$ cat src/rtl/pipeline_control_pkg.sv
// -----------------------------------------------------------------------------
// pipeline_control_pkg
//   Shared LC-3b pipeline-control types: register index, NOP encoding,
//   sequencer FSM states and the bundle of latch control strobes, plus
//   helpers that build the fixed control patterns used by the sequencer.
//   No ports (package).
// -----------------------------------------------------------------------------
package pipeline_control_pkg;

  // 3-bit architectural register index R0..R7.
  typedef logic [2:0]  lc3b_reg;
  typedef logic [15:0] lc3b_word;

  // All-zero word is the pipeline NOP (squashed IF/ID, flushed ID/EX, EX/MEM).
  localparam lc3b_word NOP = 16'h0000;

  typedef enum logic [1:0] {
    INIT       = 2'd0,  // post-reset fill, IF/ID contents not yet meaningful
    RUN        = 2'd1,  // normal operation
    DMEM_WAIT  = 2'd2,  // frozen on an outstanding data access
    REDIR_WAIT = 2'd3   // taken branch in MEM waiting for the fetch to finish
  } pipe_ctrl_state_t;

  // One strobe per latch control, in pipeline order.
  typedef struct packed {
    logic load_pc;
    logic load_if_id;
    logic inject_nop_if_id;
    logic squash_if_id;
    logic load_id_ex;
    logic flush_id_ex;
    logic load_ex_mem;
    logic flush_ex_mem;
    logic load_mem_wb;
  } pipe_ctrl_t;

  // Pattern driven while reset is asserted: NOPs everywhere, nothing loads.
  function automatic pipe_ctrl_t ctrl_reset();
    pipe_ctrl_t c;
    c = '0;
    c.inject_nop_if_id = 1'b1;
    c.flush_id_ex      = 1'b1;
    c.flush_ex_mem     = 1'b1;
    return c;
  endfunction

  // Applied redirect: new PC, IF/ID squashed, ID/EX and EX/MEM flushed
  // (flush loads the zero NOP, so the matching load is also raised) and the
  // MEM-stage control transfer retires into MEM/WB.
  function automatic pipe_ctrl_t ctrl_redirect();
    pipe_ctrl_t c;
    c = '0;
    c.load_pc      = 1'b1;
    c.load_if_id   = 1'b1;
    c.squash_if_id = 1'b1;
    c.load_id_ex   = 1'b1;
    c.flush_id_ex  = 1'b1;
    c.load_ex_mem  = 1'b1;
    c.flush_ex_mem = 1'b1;
    c.load_mem_wb  = 1'b1;
    return c;
  endfunction

  // Everything advances, no bubbles.
  function automatic pipe_ctrl_t ctrl_normal();
    pipe_ctrl_t c;
    c = '0;
    c.load_pc     = 1'b1;
    c.load_if_id  = 1'b1;
    c.load_id_ex  = 1'b1;
    c.load_ex_mem = 1'b1;
    c.load_mem_wb = 1'b1;
    return c;
  endfunction

endpackage

$ cat src/rtl/pipeline_control_if.sv
// -----------------------------------------------------------------------------
// pipeline_control_if
//   Bundles the pipeline status inputs and latch control outputs of the
//   stall/flush sequencer.
//
//   Handshake semantics: imem_resp means the instruction fetch issued for
//   the current PC completes in this cycle. dmem_req is held high by the
//   MEM stage for as long as its access is outstanding; the access completes
//   in the cycle where dmem_req and dmem_resp are both high. A response
//   without a request is ignored. br_taken_mem is held while the branch sits
//   in MEM; MEM is frozen until the redirect is applied.
//
//   modport master : datapath side (drives status, receives controls)
//   modport slave  : sequencer side (pipeline_control)
// -----------------------------------------------------------------------------
interface pipeline_control_if;
  import pipeline_control_pkg::*;

  // Status from the datapath / caches
  logic    imem_resp;
  logic    dmem_req;
  logic    dmem_resp;
  logic    br_taken_mem;
  logic    ex_is_load;
  lc3b_reg ex_dest;
  logic    ex_dest_valid;
  lc3b_reg id_sr1;
  lc3b_reg id_sr2;
  logic    id_sr1_used;
  logic    id_sr2_used;

  // Latch controls back to the datapath
  logic load_pc;
  logic load_if_id;
  logic inject_nop_if_id;
  logic squash_if_id;
  logic load_id_ex;
  logic flush_id_ex;
  logic load_ex_mem;
  logic flush_ex_mem;
  logic load_mem_wb;

  modport master (
    output imem_resp, dmem_req, dmem_resp, br_taken_mem,
    output ex_is_load, ex_dest, ex_dest_valid,
    output id_sr1, id_sr2, id_sr1_used, id_sr2_used,
    input  load_pc, load_if_id, inject_nop_if_id, squash_if_id,
    input  load_id_ex, flush_id_ex, load_ex_mem, flush_ex_mem, load_mem_wb
  );

  modport slave (
    input  imem_resp, dmem_req, dmem_resp, br_taken_mem,
    input  ex_is_load, ex_dest, ex_dest_valid,
    input  id_sr1, id_sr2, id_sr1_used, id_sr2_used,
    output load_pc, load_if_id, inject_nop_if_id, squash_if_id,
    output load_id_ex, flush_id_ex, load_ex_mem, flush_ex_mem, load_mem_wb
  );

endinterface

$ cat src/rtl/pipeline_control_load_use_detect.sv
// -----------------------------------------------------------------------------
// pipeline_control_load_use_detect
//   Combinational load-use hazard detector: flags when the load in EX writes
//   a register that the ID-stage instruction actually reads.
//
//   Ports:
//     ex_is_load, ex_dest_valid, ex_dest : EX-stage load and its destination
//     id_sr1/id_sr2, id_sr1_used/_used   : ID-stage sources and read enables
//     hazard                             : one bubble required this cycle
// -----------------------------------------------------------------------------
module pipeline_control_load_use_detect
  import pipeline_control_pkg::*;
(
  input  logic    ex_is_load,
  input  logic    ex_dest_valid,
  input  lc3b_reg ex_dest,
  input  lc3b_reg id_sr1,
  input  logic    id_sr1_used,
  input  lc3b_reg id_sr2,
  input  logic    id_sr2_used,
  output logic    hazard
);

  logic sr1_match;
  logic sr2_match;

  // Unused source fields may hold garbage bits, so the read enables gate
  // each compare.
  assign sr1_match = id_sr1_used && (id_sr1 == ex_dest);
  assign sr2_match = id_sr2_used && (id_sr2 == ex_dest);
  assign hazard    = ex_is_load && ex_dest_valid && (sr1_match || sr2_match);

endmodule

$ cat src/rtl/pipeline_control.sv
// -----------------------------------------------------------------------------
// pipeline_control
//   Stall/flush sequencer for the 5-stage LC-3b pipeline. Controls are
//   combinational from the FSM state and the current status inputs.
//
//   Ports:
//     clk, reset     : clock, synchronous active-high reset
//     pif (slave)    : status inputs and latch control outputs
//     dbg_state      : current FSM state
//     stall_cycles   : cycles with load_pc low outside reset/INIT (saturating)
//     flush_events   : applied redirects (saturating)
//   The two counters exist only when PIPE_PERF_CNT_EN is defined.
//
//   Priority in RUN/DMEM_WAIT: D-stall > redirect > load-use > I-stall.
// -----------------------------------------------------------------------------
module pipeline_control
  import pipeline_control_pkg::*;
#(
  parameter int STALL_CNT_W = 16
) (
  input  logic               clk,
  input  logic               reset,
  pipeline_control_if.slave  pif,
  output pipe_ctrl_state_t   dbg_state
`ifdef PIPE_PERF_CNT_EN
  ,
  output logic [STALL_CNT_W-1:0] stall_cycles,
  output logic [STALL_CNT_W-1:0] flush_events
`endif
);

  if (STALL_CNT_W < 1) begin : g_bad_cnt_w
    $error("STALL_CNT_W must be at least 1");
  end

  pipe_ctrl_state_t state_q;
  pipe_ctrl_state_t state_d;
  pipe_ctrl_t       ctrl;
  logic             hazard;
  logic             dstall;

  pipeline_control_load_use_detect u_load_use_detect (
    .ex_is_load    (pif.ex_is_load),
    .ex_dest_valid (pif.ex_dest_valid),
    .ex_dest       (pif.ex_dest),
    .id_sr1        (pif.id_sr1),
    .id_sr1_used   (pif.id_sr1_used),
    .id_sr2        (pif.id_sr2),
    .id_sr2_used   (pif.id_sr2_used),
    .hazard        (hazard)
  );

  assign dstall = pif.dmem_req && !pif.dmem_resp;

  always_ff @(posedge clk) begin
    if (reset) begin
      state_q <= INIT;
    end else begin
      state_q <= state_d;
    end
  end

  always_comb begin
    ctrl    = '0;
    state_d = state_q;
    case (state_q)
      INIT: begin
        // Downstream latches keep loading NOPs until the first fetch lands.
        ctrl.inject_nop_if_id = 1'b1;
        ctrl.load_id_ex       = 1'b1;
        ctrl.flush_id_ex      = 1'b1;
        ctrl.load_ex_mem      = 1'b1;
        ctrl.flush_ex_mem     = 1'b1;
        ctrl.load_mem_wb      = 1'b1;
        ctrl.load_pc          = pif.imem_resp;
        ctrl.load_if_id       = pif.imem_resp;
        if (pif.imem_resp) begin
          state_d = RUN;
        end
      end

      RUN, DMEM_WAIT: begin
        if (dstall) begin
          // Whole pipeline frozen; ctrl stays all-zero.
          state_d = DMEM_WAIT;
        end else if (pif.br_taken_mem && pif.imem_resp) begin
          ctrl    = ctrl_redirect();
          state_d = RUN;
        end else if (pif.br_taken_mem) begin
          // Fetch of the wrong-path instruction still in flight; hold
          // everything so the redirect can be applied once it lands.
          state_d = REDIR_WAIT;
        end else if (hazard) begin
          // IF and ID hold, one bubble enters EX, the load moves on to MEM.
          ctrl.flush_id_ex = 1'b1;
          ctrl.load_ex_mem = 1'b1;
          ctrl.load_mem_wb = 1'b1;
          state_d          = RUN;
        end else if (!pif.imem_resp) begin
          // IF/ID keeps its instruction but ID presents a NOP so the held
          // instruction is not issued twice.
          ctrl.inject_nop_if_id = 1'b1;
          ctrl.load_id_ex       = 1'b1;
          ctrl.load_ex_mem      = 1'b1;
          ctrl.load_mem_wb      = 1'b1;
          state_d               = RUN;
        end else begin
          ctrl    = ctrl_normal();
          state_d = RUN;
        end
      end

      REDIR_WAIT: begin
        if (!pif.br_taken_mem) begin
          // Protocol violation (MEM should be frozen); recover to RUN.
          state_d = RUN;
        end else if (pif.imem_resp) begin
          ctrl    = ctrl_redirect();
          state_d = RUN;
        end
      end

      default: begin
        state_d = INIT;
      end
    endcase

    if (reset) begin
      ctrl = ctrl_reset();
    end
  end

  assign pif.load_pc          = ctrl.load_pc;
  assign pif.load_if_id       = ctrl.load_if_id;
  assign pif.inject_nop_if_id = ctrl.inject_nop_if_id;
  assign pif.squash_if_id     = ctrl.squash_if_id;
  assign pif.load_id_ex       = ctrl.load_id_ex;
  assign pif.flush_id_ex      = ctrl.flush_id_ex;
  assign pif.load_ex_mem      = ctrl.load_ex_mem;
  assign pif.flush_ex_mem     = ctrl.flush_ex_mem;
  assign pif.load_mem_wb      = ctrl.load_mem_wb;
  assign dbg_state            = state_q;

`ifdef PIPE_PERF_CNT_EN
  localparam logic [STALL_CNT_W-1:0] CNT_ONE = {{(STALL_CNT_W-1){1'b0}}, 1'b1};

  logic [STALL_CNT_W-1:0] stall_q;
  logic [STALL_CNT_W-1:0] flush_q;
  logic                   stall_evt;
  logic                   flush_evt;

  assign stall_evt = (state_q != INIT) && !ctrl.load_pc;
  // squash_if_id is raised only by an applied redirect.
  assign flush_evt = ctrl.squash_if_id;

  always_ff @(posedge clk) begin
    if (reset) begin
      stall_q <= '0;
      flush_q <= '0;
    end else begin
      if (stall_evt && (stall_q != '1)) begin
        stall_q <= stall_q + CNT_ONE;
      end
      if (flush_evt && (flush_q != '1)) begin
        flush_q <= flush_q + CNT_ONE;
      end
    end
  end

  assign stall_cycles = stall_q;
  assign flush_events = flush_q;
`endif

  // MEM is frozen while waiting on the redirect fetch, so the branch must
  // still be visible.
  a_redir_held: assert property (@(posedge clk) disable iff (reset)
    (state_q == REDIR_WAIT) |-> pif.br_taken_mem);

  a_flush_ex_mem_loads: assert property (@(posedge clk) disable iff (reset)
    ctrl.flush_ex_mem |-> ctrl.load_ex_mem);

  // The load-use bubble is the only flush without the matching load.
  a_flush_id_ex_loads: assert property (@(posedge clk) disable iff (reset)
    (ctrl.flush_id_ex && !ctrl.load_id_ex) |-> hazard);

endmodule
$ cat src/flat_wrapper.sv
// flat-port wrapper written by rule: the top's interface ports become plain ports
module pipeline_control_flat import pipeline_control_pkg::*;
#(
  parameter int STALL_CNT_W = 16
)
  (clk, reset, dbg_state, pif_imem_resp, pif_dmem_req, pif_dmem_resp, pif_br_taken_mem, pif_ex_is_load, pif_ex_dest, pif_ex_dest_valid, pif_id_sr1, pif_id_sr2, pif_id_sr1_used, pif_id_sr2_used, pif_load_pc, pif_load_if_id, pif_inject_nop_if_id, pif_squash_if_id, pif_load_id_ex, pif_flush_id_ex, pif_load_ex_mem, pif_flush_ex_mem, pif_load_mem_wb);
  pipeline_control_if pif_i ();
  input  logic clk;
  input  logic reset;
  output pipe_ctrl_state_t dbg_state;
  input wire logic [$bits(pif_i.imem_resp)-1:0] pif_imem_resp;
  input wire logic [$bits(pif_i.dmem_req)-1:0] pif_dmem_req;
  input wire logic [$bits(pif_i.dmem_resp)-1:0] pif_dmem_resp;
  input wire logic [$bits(pif_i.br_taken_mem)-1:0] pif_br_taken_mem;
  input wire logic [$bits(pif_i.ex_is_load)-1:0] pif_ex_is_load;
  input wire logic [$bits(pif_i.ex_dest)-1:0] pif_ex_dest;
  input wire logic [$bits(pif_i.ex_dest_valid)-1:0] pif_ex_dest_valid;
  input wire logic [$bits(pif_i.id_sr1)-1:0] pif_id_sr1;
  input wire logic [$bits(pif_i.id_sr2)-1:0] pif_id_sr2;
  input wire logic [$bits(pif_i.id_sr1_used)-1:0] pif_id_sr1_used;
  input wire logic [$bits(pif_i.id_sr2_used)-1:0] pif_id_sr2_used;
  output wire logic [$bits(pif_i.load_pc)-1:0] pif_load_pc;
  output wire logic [$bits(pif_i.load_if_id)-1:0] pif_load_if_id;
  output wire logic [$bits(pif_i.inject_nop_if_id)-1:0] pif_inject_nop_if_id;
  output wire logic [$bits(pif_i.squash_if_id)-1:0] pif_squash_if_id;
  output wire logic [$bits(pif_i.load_id_ex)-1:0] pif_load_id_ex;
  output wire logic [$bits(pif_i.flush_id_ex)-1:0] pif_flush_id_ex;
  output wire logic [$bits(pif_i.load_ex_mem)-1:0] pif_load_ex_mem;
  output wire logic [$bits(pif_i.flush_ex_mem)-1:0] pif_flush_ex_mem;
  output wire logic [$bits(pif_i.load_mem_wb)-1:0] pif_load_mem_wb;
  assign pif_i.imem_resp = pif_imem_resp;
  assign pif_i.dmem_req = pif_dmem_req;
  assign pif_i.dmem_resp = pif_dmem_resp;
  assign pif_i.br_taken_mem = pif_br_taken_mem;
  assign pif_i.ex_is_load = pif_ex_is_load;
  assign pif_i.ex_dest = pif_ex_dest;
  assign pif_i.ex_dest_valid = pif_ex_dest_valid;
  assign pif_i.id_sr1 = pif_id_sr1;
  assign pif_i.id_sr2 = pif_id_sr2;
  assign pif_i.id_sr1_used = pif_id_sr1_used;
  assign pif_i.id_sr2_used = pif_id_sr2_used;
  assign pif_load_pc = pif_i.load_pc;
  assign pif_load_if_id = pif_i.load_if_id;
  assign pif_inject_nop_if_id = pif_i.inject_nop_if_id;
  assign pif_squash_if_id = pif_i.squash_if_id;
  assign pif_load_id_ex = pif_i.load_id_ex;
  assign pif_flush_id_ex = pif_i.flush_id_ex;
  assign pif_load_ex_mem = pif_i.load_ex_mem;
  assign pif_flush_ex_mem = pif_i.flush_ex_mem;
  assign pif_load_mem_wb = pif_i.load_mem_wb;
  pipeline_control #(.STALL_CNT_W(STALL_CNT_W)) u_core (.clk(clk), .reset(reset), .pif(pif_i), .dbg_state(dbg_state));
endmodule
$ cat config.mk
export PLATFORM = ihp-sg13g2
export DESIGN_NAME = pipeline_control_flat
export DESIGN_NICKNAME = d
export VERILOG_FILES = /design/src/rtl/pipeline_control_pkg.sv /design/src/rtl/pipeline_control_if.sv /design/src/rtl/pipeline_control_load_use_detect.sv /design/src/rtl/pipeline_control.sv /design/src/flat_wrapper.sv
export SDC_FILE = /design/constraint.sdc
export NUM_CORES = 1
export LEC_CHECK = 0
export ABC_AREA = 1
export BUFFER_PORTS_ARGS = -buffer_cell sg13g2_buf_2
export CAP_MARGIN = 20
export CORE_AREA = 18 18 81 84
export CTS_CLUSTER_DIAMETER = 150
export DETAILED_ROUTE_END_ITERATION = 12
export DIE_AREA = 0 0 99 102
export GPL_ROUTABILITY_DRIVEN = 0
export PLACE_DENSITY = 0.46
export SYNTH_ARGS = -nofsm -noshare
export SYNTH_HDL_FRONTEND = slang
export SYNTH_SLANG_ARGS = --single-unit
$ cat constraint.sdc
create_clock -name clk -period 1.05 [get_ports clk]
set_input_delay 0.21 -clock clk [delete_from_list [all_inputs] [get_ports clk]]
set_output_delay 0.21 -clock clk [all_outputs]
set_load 0.01 [all_outputs]
After elaboration in Yosys (flattened, before gate mapping)
Cells that the tools add are included.
{ "word_totals": {"inputBits": 19, "latchBits": 0, "ramBits": 0, "romBits": 0, "output_inout_bits": 11, "n_memories": 0, "register_bits": 2} }
{ "op_classes": {"eq_ne": 5, "n_mul": 0, "bitwise_logic": 0, "n_addsub": 0, "div_mod_pow": 0, "magnitude_cmp": 0, "n_shift": 0, "reduce_logical": 10, "n_mux": 19} }
{ "ops": {"columns": ["cell", "n"], "rows": [
  ["two-way mux 9 bit", 6],
  ["case mux 5 bit (3 select lines)", 1],
  ["two-way mux 2 bit", 7],
  ["case mux 3 bit (3 select lines)", 1],
  ["== test 3 bit", 2],
  ["logical AND 1 bit", 6],
  ["case mux 2 bit (3 select lines)", 1],
  ["two-way mux 5 bit", 1],
  ["== test 2 bit, second input constant", 2],
  ["== test 2 x 1 -> 1 bit, second input constant", 1],
  ["logical NOT 2 bit", 1],
  ["case mux 1 bit (2 select lines)", 1],
  ["OR reduction 2 bit", 1],
  ["logical NOT 1 bit", 1],
  ["logical OR 1 bit", 1],
  ["two-way mux 1 bit", 1]
]} }

Logic depth before layout (Yosys ltp)
Gate-level depths: netlist of run 1.
{ "depth": {"depth_word": 10, "mapped_depth": 8, "depth_no_buf": 8} }

By module
Synthesis of run 1 repeated with hierarchy kept, for this count alone.
{ "hier_totals": {"hier_cells": 61, "area_unflattened_um2": 593.3} }
{ "by_module_without_submodules": {"columns": ["mod", "seq_area_each_um2", "n_inst", "area_each_um2", "cells_each"], "rows": [
  ["pipeline_control", 98.0, 1, 433.6, 45],
  ["pipeline_control_load_use_detect", 0.0, 1, 159.7, 16]
]} }

Least setup slack after synthesis of run 1
OpenSTA, ideal clock, no wires.
{ "synth_timing": {"path_type": "register to output", "start": "register u_core.state_q[1], in the netlist u_core.dbg_state[1]", "end": "output port pif_load_pc", "n_path_buf": 1, "arrival_ps": 785, "stages_incl_launch_ff": 8, "setup_slack_ps": 55, "required_ps": 840, "cell_sequence": "dfrbpq_1 nor2_2 nor2_2 o21ai_1 nor2_1 nand2_1 a21oi_1 buf_1"} }
{ "synth_via": {"elab_chain_cells": 4} }
{ "synth_rtl": {"columns": ["item", "line", "text"], "rows": [
  ["start: declaration", "pipeline_control.sv:36", "pipe_ctrl_state_t state_q;"],
  ["start signal: assignment", "pipeline_control.sv:59", "state_q <= state_d;"],
  ["== test 2 x 1 -> 1 bit or == test 2 bit (tied branches)", "pipeline_control.sv:66", "case (state_q)"],
  ["OR reduction 2 bit", "pipeline_control.sv:66", null],
  ["case mux 3 bit (3 select lines) (*)", "pipeline_control.sv:66", null],
  ["two-way mux 9 bit (*)", "pipeline_control.sv:128", "if (reset) begin"],
  ["end: declaration", "flat_wrapper.sv:22", "output wire logic [$bits(pif_i.load_pc)-1:0] pif_load_pc;"]
]} }
Mark *: on every way between the ends. The rest lies on a longest branch, timed or not.

Final worst setup path of run 1
{ "layout_timing": {"start": "register u_core.state_q[0], in the netlist u_core.dbg_state[0]", "end": "output port pif_squash_if_id"} }
{ "layout_via": {"elab_chain_cells": 4} }
{ "layout_rtl": {"columns": ["item", "line", "text"], "rows": [
  ["== test 2 x 1 -> 1 bit or == test 2 bit (tied branches)", "pipeline_control.sv:66", null],
  ["OR reduction 2 bit", "pipeline_control.sv:66", null],
  ["case mux 1 bit (2 select lines) (*)", "pipeline_control.sv:66", null],
  ["two-way mux 9 bit (*)", "pipeline_control.sv:128", null],
  ["end: declaration", "flat_wrapper.sv:25", "output wire logic [$bits(pif_i.squash_if_id)-1:0] pif_squash_if_id;"]
]} }
Marked as above.

==> results of run 1 <==
-- what timing repair did --
action                                 4_1_cts  5_1_grt
endpoints found under the hold margin        0        0
setup endpoints to repair                    9        9
pin swaps                                    6        2
cloned                                       0        0
gates resized for setup                      4        4
setup buffers                                7        3
-- logic make-up (layout without fill, tap and decap cells) --
logic type	after synthesis	count (layout)	share of synthesized area [%]
AOI/OAI and AO/OA	8	8	12.0
xor gates and xnor gates	6	6	14.0
buffers and inverters	11	59	11.4
DFF	2	2	15.8
other	1	2	1.17
and+or+nand+nor	34	34	45.6
-- layout make-up --
type	count	area (µm²)
clock buffer	3	27.2
inverter	9	56.2
timing repair buffer	47	396
fill	307	2950
sequential	2	102
tie	2	14.5
multi-input combinational	48	468
-- critical path, cell delays in order, from the launching register on --
cell and delay, ns:
dfrbpq_2 0.20, nand2_2 0.07, inv_4 0.03, buf_1 0.06
buf_1 0.08, nor2_2 0.04, nand3b_1 0.13, nor2_1 0.08
buf_2 0.09
-- cell usage in the layout, fill, tap and decap left out, drive strengths merged --
cell	Yosys	final
a21oi	5	5
tiehi	1	2
nand3	2	2
nor3	2	2
inv	9	9
xor2	6	6
nor2	10	10
nor2b	4	4
nand3b	1	1
and2	1	1
buf	2	50
dfrbpq	2	2
a22oi	1	1
o21ai	2	2
nand2	14	14
-- power groups by stage --
stage	Clock, µW	Combinational (µW)	Sequential, µW
2_1_floorplan	0	73.9	116
3_3_place_gp	0	146	115
3_5_place_dp	0	147	115
4_1_cts	82.4	155	116
5_1_grt	91.4	181	117
6_report	82.6	161	117
-- worst max path at each step --
stage | from | to | slack [ns] | cells after the start
6_report | u_core.dbg_state[0]$_SDFF_PP0_ | pif_squash_if_id | -0.08 | 8
5_1_grt | u_core.dbg_state[0]$_SDFF_PP0_ | pif_squash_if_id | -0.19 | 9
4_1_cts | u_core.dbg_state[1]$_SDFF_PP0_ | pif_squash_if_id | -0.09 | 9
3_5_place_dp | pif_ex_dest[0] | pif_load_if_id | -0.04 | 9
3_3_place_gp | pif_ex_dest[0] | pif_load_pc | -0.04 | 9
2_1_floorplan | u_core.dbg_state[1]$_SDFF_PP0_ | pif_load_pc | 0.06 | 7
-- through the flow --
| step | utilization [%] | hold slack (ns) | setup slack, ns |
|---|---|---|---|
| global route | 26.5 | 0.390 | -0.190 |
| detailed placement | 23.3 | 0.428 | -0.0374 |
| floorplan | - | 0.263 | 0.0555 |
| CTS | 25.7 | 0.366 | -0.0897 |
| finish | 26.5 | 0.374 | -0.0831 |
| global placement | 23.3 | 0.419 | -0.0351 |
-- metal layers --
layer	GRT usage, %	up-vias
Metal5	0	-
Metal4	0	0
Metal3	4.42	8
Metal2	7.52	188
Metal1	-	290
==> results.py, run 1 <==
metrics = {
    "critical_path": {
        "cp-end-kind": "output port",
        "reg2reg_slack_ns": 0.23,
        "worstPathArrival_ns": 0.92,
        "reg2regPathDepth": 9,
        "r2r_end": "u_core.dbg_state[0]$_SDFF_PP0_",
        "cp.required_ns": 0.84,
        "start_kind": "register",
        "critPathMaxFanout": 3,
        "worstSetupPathType": "reg -> out",
        "r2r_start": "u_core.dbg_state[0]$_SDFF_PP0_",
    },
    "yosys": {
        "yosysTopAreaCellShare_pct": 15.8,
        "synthCells": 62,
        "synth_cell_type_count": 19,
        "synth.largest_area_cell": "dfrbpq_1",
        "yosysSeqAreaShare_pct": 15.8,
        "ys.flop_type": "dfrbpq_1",
        "ys_warn_count": 1,
        "synth_seq_cells": 2,
        "yosysMostFrequentCell": "nand2_1",
        "synthTopCellsByArea": "dfrbpq_1 16%, nand2_1 15%, xor2_1 14%, nor2_1 8.2%, a21oi_1 7.3%",
        "syn_area_um2": 621,
        "syn_avg_cell_area_um2": 10.0,
        "ys_top_cells_by_count": "13 x nand2_1, 7 x inv_1, 7 x nor2_1",
    },
    "global_route": {
        "grt_pass1_wl_um": 3240,
        "grt_max_degree": 6,
        "grt_pass1_vias": 527,
        "gr-total-overflow": 0,
        "grt_util_all_layers_pct": 2.91,
        "antenna_found_initial": 0,
    },
    "timing": {
        "slew_headroom_pct": 94.7,
        "rsz0062_at_grt": "yes",
        "finClkSkew_ns": 0.00521,
        "setup_violations": 9,
        "tightestPinTransition_ns": 0.134,
        "drv_fanout": 0,
        "fin_crit_ns": 1.13,
        "min_period_over_period_pct": 108,
        "final-hold-violation-count": 0,
        "max_freq_mhz": 883,
        "drv_slew": 0,
        "finalSetupTns_ns": -0.540,
        "setup_slack_ns": -0.0831,
    },
    "status": {
        "violations": "setup timing",
        "status": "finished with violations",
    },
    "min_path": {
        "hold_start": "pif_imem_resp",
        "worstHoldPathCells": 4,
        "hp-class": "in -> reg",
        "hold_path_end": "u_core.dbg_state[1]$_SDFF_PP0_",
    },
    "route": {
        "dr_wl_metal3_um": 855,
        "drc": 0,
        "postRouteAntennaNets": 0,
        "initialDrtViolationCount": 35,
        "wl_metal4_um": 47,
        "first_pass_iters": 4,
        "dr_total_vias": 486,
        "avgRoutedWirePerCell_um": 18.1,
        "drt-total-wl_um": 2010,
        "wl_metal2_um": 1110,
        "routed_via_density": 4.38,
        "top_layer": "Metal4",
    },
    "power_and_ir_drop": {
        "internal_power_uw": 250,
        "pwr-share-comb_pct": 44.6,
        "pwr-share-seq_pct": 32.4,
        "p_total_uw": 361,
        "vdd_drop_max_uv": 1790,
        "p_clk_share_pct": 22.9,
        "powerDensity_mw_per_mm2": 339,
        "p_switching_uw": 111,
        "p_leak_uw": 0.184,
        "swShare_pct": 30.7,
    },
    "die": {
        "core_mm2": 0.00401,
        "io_pins": 30,
        "taps": 0,
        "start_util_pct": 15.5,
        "die-area_mm2": 0.0101,
        "fp.dieW_um": 99,
        "rows": 17,
        "die_h_um": 102,
    },
    "placed_design": {
        "dpl.hpwl_um": 1680,
        "io_buffers": 29,
        "place_area_um2": 934,
        "place_inst": 98,
    },
    "finish": {
        "diodes": 0,
        "area_growth_pct": 71.3,
        "nets": 132,
        "final_cells": 111,
        "largest_reg_flops": 2,
        "fin_area_mm2": 0.00106,
        "drive_above_1_share_pct": 41.4,
    },
    "run": {
        "cap_violations": 0,
    },
    "clock_network": {
        "cts_tree": "done",
        "cts_buffers": 3,
        "clock_latency_ns": 0.13,
        "cts_hold_buf": 0,
        "path_clk_slew_ns": 0.03,
        "htreeDepth": 1,
        "numClockSinks": 2,
        "clock-root-buffer": "buf_2",
        "cts_buffer_depth": 2,
    },
}
(Power assumes the default switching activity.)
==> inputs of run 2 (changes only) <==
- SKIP_LAST_GASP: default -> 1
==> run 2 against run 1 <==
First-iteration DRC count rose by 5.7%. Clock-buffer cell count did not move. Wire length grew 0.50%. Sequential cell count stayed put. Power down 0.18%. Critical path type unchanged. Sequential power is essentially flat. Register-to-register slack barely moved. The flow still finishes with violations (setup timing).
==> results.py, run 2 (same netlist as run 1, synthesis figures left out) <==
metrics = {
    "clock_network": {
        "clock_latency_ns": 0.13,
        "clock-root-buffer": "buf_2",
        "htreeDepth": 1,
        "cts_buffers": 3,
        "numClockSinks": 2,
        "path_clk_slew_ns": 0.03,
        "cts_tree": "done",
        "cts_hold_buf": 0,
        "cts_buffer_depth": 2,
    },
    "critical_path": {
        "cp-end-kind": "output port",
        "path_cells": "nand2_2 > inv_4 > buf_1 > buf_1 > nor2_2 > nand3b_1 > nor2_1 > buf_2",
        "start_kind": "register",
        "worstSetupPathType": "reg -> out",
        "crit_top_cell": "buf_1",
        "worstPathArrival_ns": 0.92,
        "critPathMaxFanout": 3,
        "cp.required_ns": 0.84,
        "cp_slowest_cell": "dfrbpq_2",
        "slowest_delay_ns": 0.20,
    },
    "timing": {
        "slew_headroom_pct": 94.7,
        "rsz0062_at_grt": "yes",
        "setup_violations": 9,
        "min_period_over_period_pct": 108,
        "finClkSkew_ns": 0.00465,
        "final-hold-violation-count": 0,
        "drv_fanout": 0,
        "holdWs_ns": 0.373,
        "fin_crit_ns": 1.13,
        "max_freq_mhz": 882,
        "setup_slack_ns": -0.0840,
        "tightestPinTransition_ns": 0.134,
        "drv_slew": 0,
    },
    "route": {
        "wl_metal4_um": 30,
        "avgRoutedWirePerCell_um": 18.2,
        "postRouteAntennaNets": 0,
        "drc": 0,
        "routed_via_density": 4.42,
        "initialDrtViolationCount": 37,
        "first_pass_iters": 4,
        "top_layer": "Metal4",
        "dr_total_vias": 491,
        "drt-total-wl_um": 2020,
        "wl_metal2_um": 1120,
        "dr_wl_metal3_um": 864,
    },
    "die": {
        "fp.dieW_um": 99,
        "io_pins": 30,
        "rows": 17,
        "start_util_pct": 15.5,
        "die_h_um": 102,
        "taps": 0,
        "die-area_mm2": 0.0101,
        "core_mm2": 0.00401,
    },
    "power_and_ir_drop": {
        "vdd_drop_max_uv": 1790,
        "p_leak_uw": 0.184,
        "powerDensity_mw_per_mm2": 340,
    },
    "finish": {
        "fill_cells": 307,
        "utilization_pct": 26.4,
        "drive_above_1_share_pct": 39.6,
        "final_cell_mix": "32 x buf_2, 18 x buf_1, 12 x nand2_1, 7 x inv_1",
        "final_cells": 111,
        "area_growth_pct": 70.5,
        "final_common_cell": "buf_2",
        "nets": 132,
        "largest_reg_flops": 2,
        "diodes": 0,
    },
    "global_route": {
        "grt_pass1_wl_um": 3240,
        "grt_pass1_vias": 527,
        "antenna_found_initial": 0,
        "grt_util_all_layers_pct": 2.91,
        "grt_max_degree": 6,
        "gr-total-overflow": 0,
    },
    "placed_design": {
        "io_buffers": 29,
        "dpl.hpwl_um": 1680,
        "place_inst": 98,
    },
    "status": {
        "violations": "setup timing",
        "status": "finished with violations",
    },
    "run": {
        "cap_violations": 0,
    },
    "min_path": {
        "hp-class": "in -> reg",
    },
}
## run 2: worst max-delay path: cells and delay by family (launching register included)
kind          cells  cell delay, ns
buf+inv           4            0.26
flops             1            0.20
simple gates      4            0.32
## run 2: per-layer routing
metal   GRT usage (%)  up-vias
Metal5              0        -
Metal4              0        0
Metal3           4.42        6
Metal2           7.52      197
Metal1              -      288
## run 2: final timing paths
kind / startpoint / slack (ns) / end / depth (start not counted)
worst max-delay path: u_core.dbg_state[0]$_SDFF_PP0_ / -0.08 / pif_squash_if_id / 8
worst min-delay path: pif_imem_resp / 0.37 / u_core.dbg_state[1]$_SDFF_PP0_ / 4
worst max register to register: u_core.dbg_state[0]$_SDFF_PP0_ / 0.23 / u_core.dbg_state[0]$_SDFF_PP0_ / 9
worst min register to register: u_core.dbg_state[1]$_SDFF_PP0_ / 0.49 / u_core.dbg_state[0]$_SDFF_PP0_ / 4
## run 2: what timing repair did
item                                   in CTS  in global routing
setup endpoints to repair                   9                  9
pin swaps                                   6                  2
endpoints found under the hold margin       0                  0
gates resized for setup                     4                  2
setup buffers                               7                  3
## run 2: final cells by class
type	count	area, µm²	share of cell area (%)
Multi-Input combinational cell	48	464	43.9
Timing Repair Buffer	47	394	37.2
Clock buffer	3	27.2	2.57
Tie cell	2	14.5	1.37
Sequential cell	2	102	9.61
Inverter	9	56.2	5.32
## run 2: per-stage QoR
| step | power (µW) | cell area (µm²) | setup TNS [ns] | worst slack, ns |
|---|---|---|---|---|
| finish | 360 | 1060 | -0.576 | -0.0840 |
| global route | 389 | 1060 | -1.40 | -0.190 |
| CTS | 353 | 1030 | -0.465 | -0.0897 |
| detailed placement | 262 | 934 | -0.0842 | -0.0374 |
| global placement | 261 | 934 | -0.0895 | -0.0351 |
| floorplan | 190 | 628 | 0 | 0.0555 |
## run 2: power by group
part | switching, µW | internal, µW
Sequential | 4.20 | 113
Clock | 27.3 | 55.4
Combinational | 79.0 | 81.1
==> inputs of run 3 (changes only) <==
- CORE_AREA: 18 18 81 84 -> 20 20 83 86
- CTS_BUF_LIST: default -> sg13g2_buf_8
- DIE_AREA: 0 0 99 102 -> 0 0 103 106
==> run 3 against run 2 <==
The run still ends with setup timing unresolved. Worst setup slack gained 0.023 ns. Via count shrank 11%. Critical endpoint is now pif_inject_nop_if_id. Sequential power is essentially flat. Critical path type unchanged. First-iteration DRC count shrank 41%. Highest routed layer unchanged.
==> results.py, run 3 (same netlist as run 1, synthesis figures left out) <==
metrics = {
    "clock_network": {
        "clock_latency_ns": 0.11,
        "cts_buffers": 3,
        "cts_tree": "done",
        "clock-root-buffer": "buf_8",
        "cts_buffer_depth": 2,
        "path_clk_slew_ns": 0.02,
        "cts_hold_buf": 0,
        "numClockSinks": 2,
        "htreeDepth": 1,
    },
    "timing": {
        "drv_fanout": 0,
        "rsz0062_at_grt": "yes",
        "max_freq_mhz": 900,
        "holdWs_ns": 0.325,
        "drv_slew": 0,
        "setup_slack_ns": -0.0608,
        "slew_headroom_pct": 94.5,
        "tightestPinTransition_ns": 0.139,
        "fin_crit_ns": 1.11,
        "min_period_over_period_pct": 106,
        "finClkSkew_ns": 0.000587,
        "setup_violations": 6,
        "final-hold-violation-count": 0,
    },
    "global_route": {
        "grt_pass1_wl_um": 3110,
        "gr-total-overflow": 0,
        "grt_pass1_vias": 504,
        "antenna_found_initial": 0,
        "grt_max_degree": 6,
        "grt_util_all_layers_pct": 2.70,
    },
    "route": {
        "dr_total_vias": 439,
        "drc": 0,
        "drt-total-wl_um": 2010,
        "avgRoutedWirePerCell_um": 19.1,
        "routed_via_density": 4.18,
        "initialDrtViolationCount": 22,
        "first_pass_iters": 2,
        "postRouteAntennaNets": 0,
    },
    "die": {
        "die-area_mm2": 0.0109,
        "rows": 16,
        "io_pins": 30,
        "die_h_um": 106,
        "core_mm2": 0.00377,
        "start_util_pct": 16.4,
        "taps": 0,
        "fp.dieW_um": 103,
    },
    "critical_path": {
        "cp_slowest_cell": "dfrbpq_2",
        "critPathMaxFanout": 3,
        "start_kind": "register",
        "worstPathArrival_ns": 0.90,
        "worstSetupPathType": "reg -> out",
        "cp-end-kind": "output port",
        "slowest_delay_ns": 0.18,
        "cp.required_ns": 0.84,
        "path_cells": "nand2_2 > inv_4 > nor2_2 > o21ai_1 > inv_2 > buf_1 > nand2_2 > o21ai_1 > buf_2",
    },
    "finish": {
        "nets": 126,
        "multi_input_comb_area_um2": 495,
        "fin_area_mm2": 0.00115,
        "diodes": 0,
        "final_cell_mix": "26 x buf_2, 12 x buf_1, 8 x nand2_1, 7 x inv_1, 7 x nor2_1",
        "drive_above_1_share_pct": 48.6,
        "fill_cells": 274,
        "largest_reg_flops": 2,
        "utilization_pct": 30.6,
        "layout.area.seq_um2": 102,
        "area_growth_pct": 86.0,
        "final_common_cell": "buf_2",
    },
    "status": {
        "status": "finished with violations",
        "violations": "setup timing",
    },
    "power_and_ir_drop": {
        "vdd_drop_max_uv": 2380,
        "powerDensity_mw_per_mm2": 466,
        "p_leak_uw": 0.169,
        "internal_power_uw": 412,
        "p_total_uw": 538,
        "pwr-share-seq_pct": 21.6,
        "p_switching_uw": 125,
        "swShare_pct": 23.3,
        "pwr-share-comb_pct": 31.7,
        "p_clk_share_pct": 46.7,
    },
    "min_path": {
        "hp-class": "in -> reg",
    },
    "placed_design": {
        "io_buffers": 29,
        "pre_cts_ws_ns": -0.0525,
        "place_area_um2": 913,
        "dpl.hpwl_um": 1750,
    },
    "run": {
        "cap_violations": 0,
    },
}
[run 3: critical path: cells and delay by family (launching register included)]
| kind | cells | cell delay [ns] |
|---|---|---|
| AOI/OAI and AO/OA | 2 | 0.18 |
| DFF | 1 | 0.18 |
| and+or+nand+nor | 3 | 0.15 |
| buffers and inverters | 4 | 0.26 |
[run 3: layout make-up]
| class | count | share of cell area, % |
|---|---|---|
| inverter | 9 | 4.87 |
| multi-input combinational | 48 | 42.9 |
| clock buffer | 3 | 6.13 |
| tie | 2 | 1.26 |
| timing repair buffer | 41 | 36.0 |
| sequential | 2 | 8.80 |
[run 3: power groups by stage]
stage / clock (µW) / combinational, µW / sequential, µW
2_1_floorplan: 0 / 73.9 / 116
3_3_place_gp: 0 / 145 / 115
3_5_place_dp: 0 / 145 / 115
4_1_cts: 254 / 160 / 116
5_1_grt: 259 / 189 / 117
6_report: 251 / 170 / 116
[run 3: per-layer routing]
metal	track usage [%]	wire length (µm)	vias to the layer above
Metal5	0	0	-
Metal4	0	6	0
Metal3	3.72	782	2
Metal2	7.68	1220	161
Metal1	-	-	276
[run 3: timing repair]
action | CTS | global route
pin swaps | 13 | 9
gates resized for setup | 7 | 10
endpoints found under the setup margin | 9 | 9
setup buffers | 6 | 3
[run 3: final timing paths]
check,from,to,slack [ns],depth (start not counted)
setup / recovery,u_core.dbg_state[0]$_SDFF_PP0_,pif_inject_nop_if_id,-0.06,9
hold / removal,pif_br_taken_mem,u_core.dbg_state[1]$_SDFF_PP0_,0.33,3
setup reg to reg,u_core.dbg_state[0]$_SDFF_PP0_,u_core.dbg_state[1]$_SDFF_PP0_,0.28,8
hold reg to reg,u_core.dbg_state[0]$_SDFF_PP0_,u_core.dbg_state[0]$_SDFF_PP0_,0.48,4
[run 3: through the flow]
step           instances  TNS [ns]
2_1_floorplan         63         0
3_3_place_gp          95    -0.105
3_5_place_dp          95    -0.125
4_1_cts              104    -0.326
5_1_grt              105    -0.854
6_report             105    -0.262
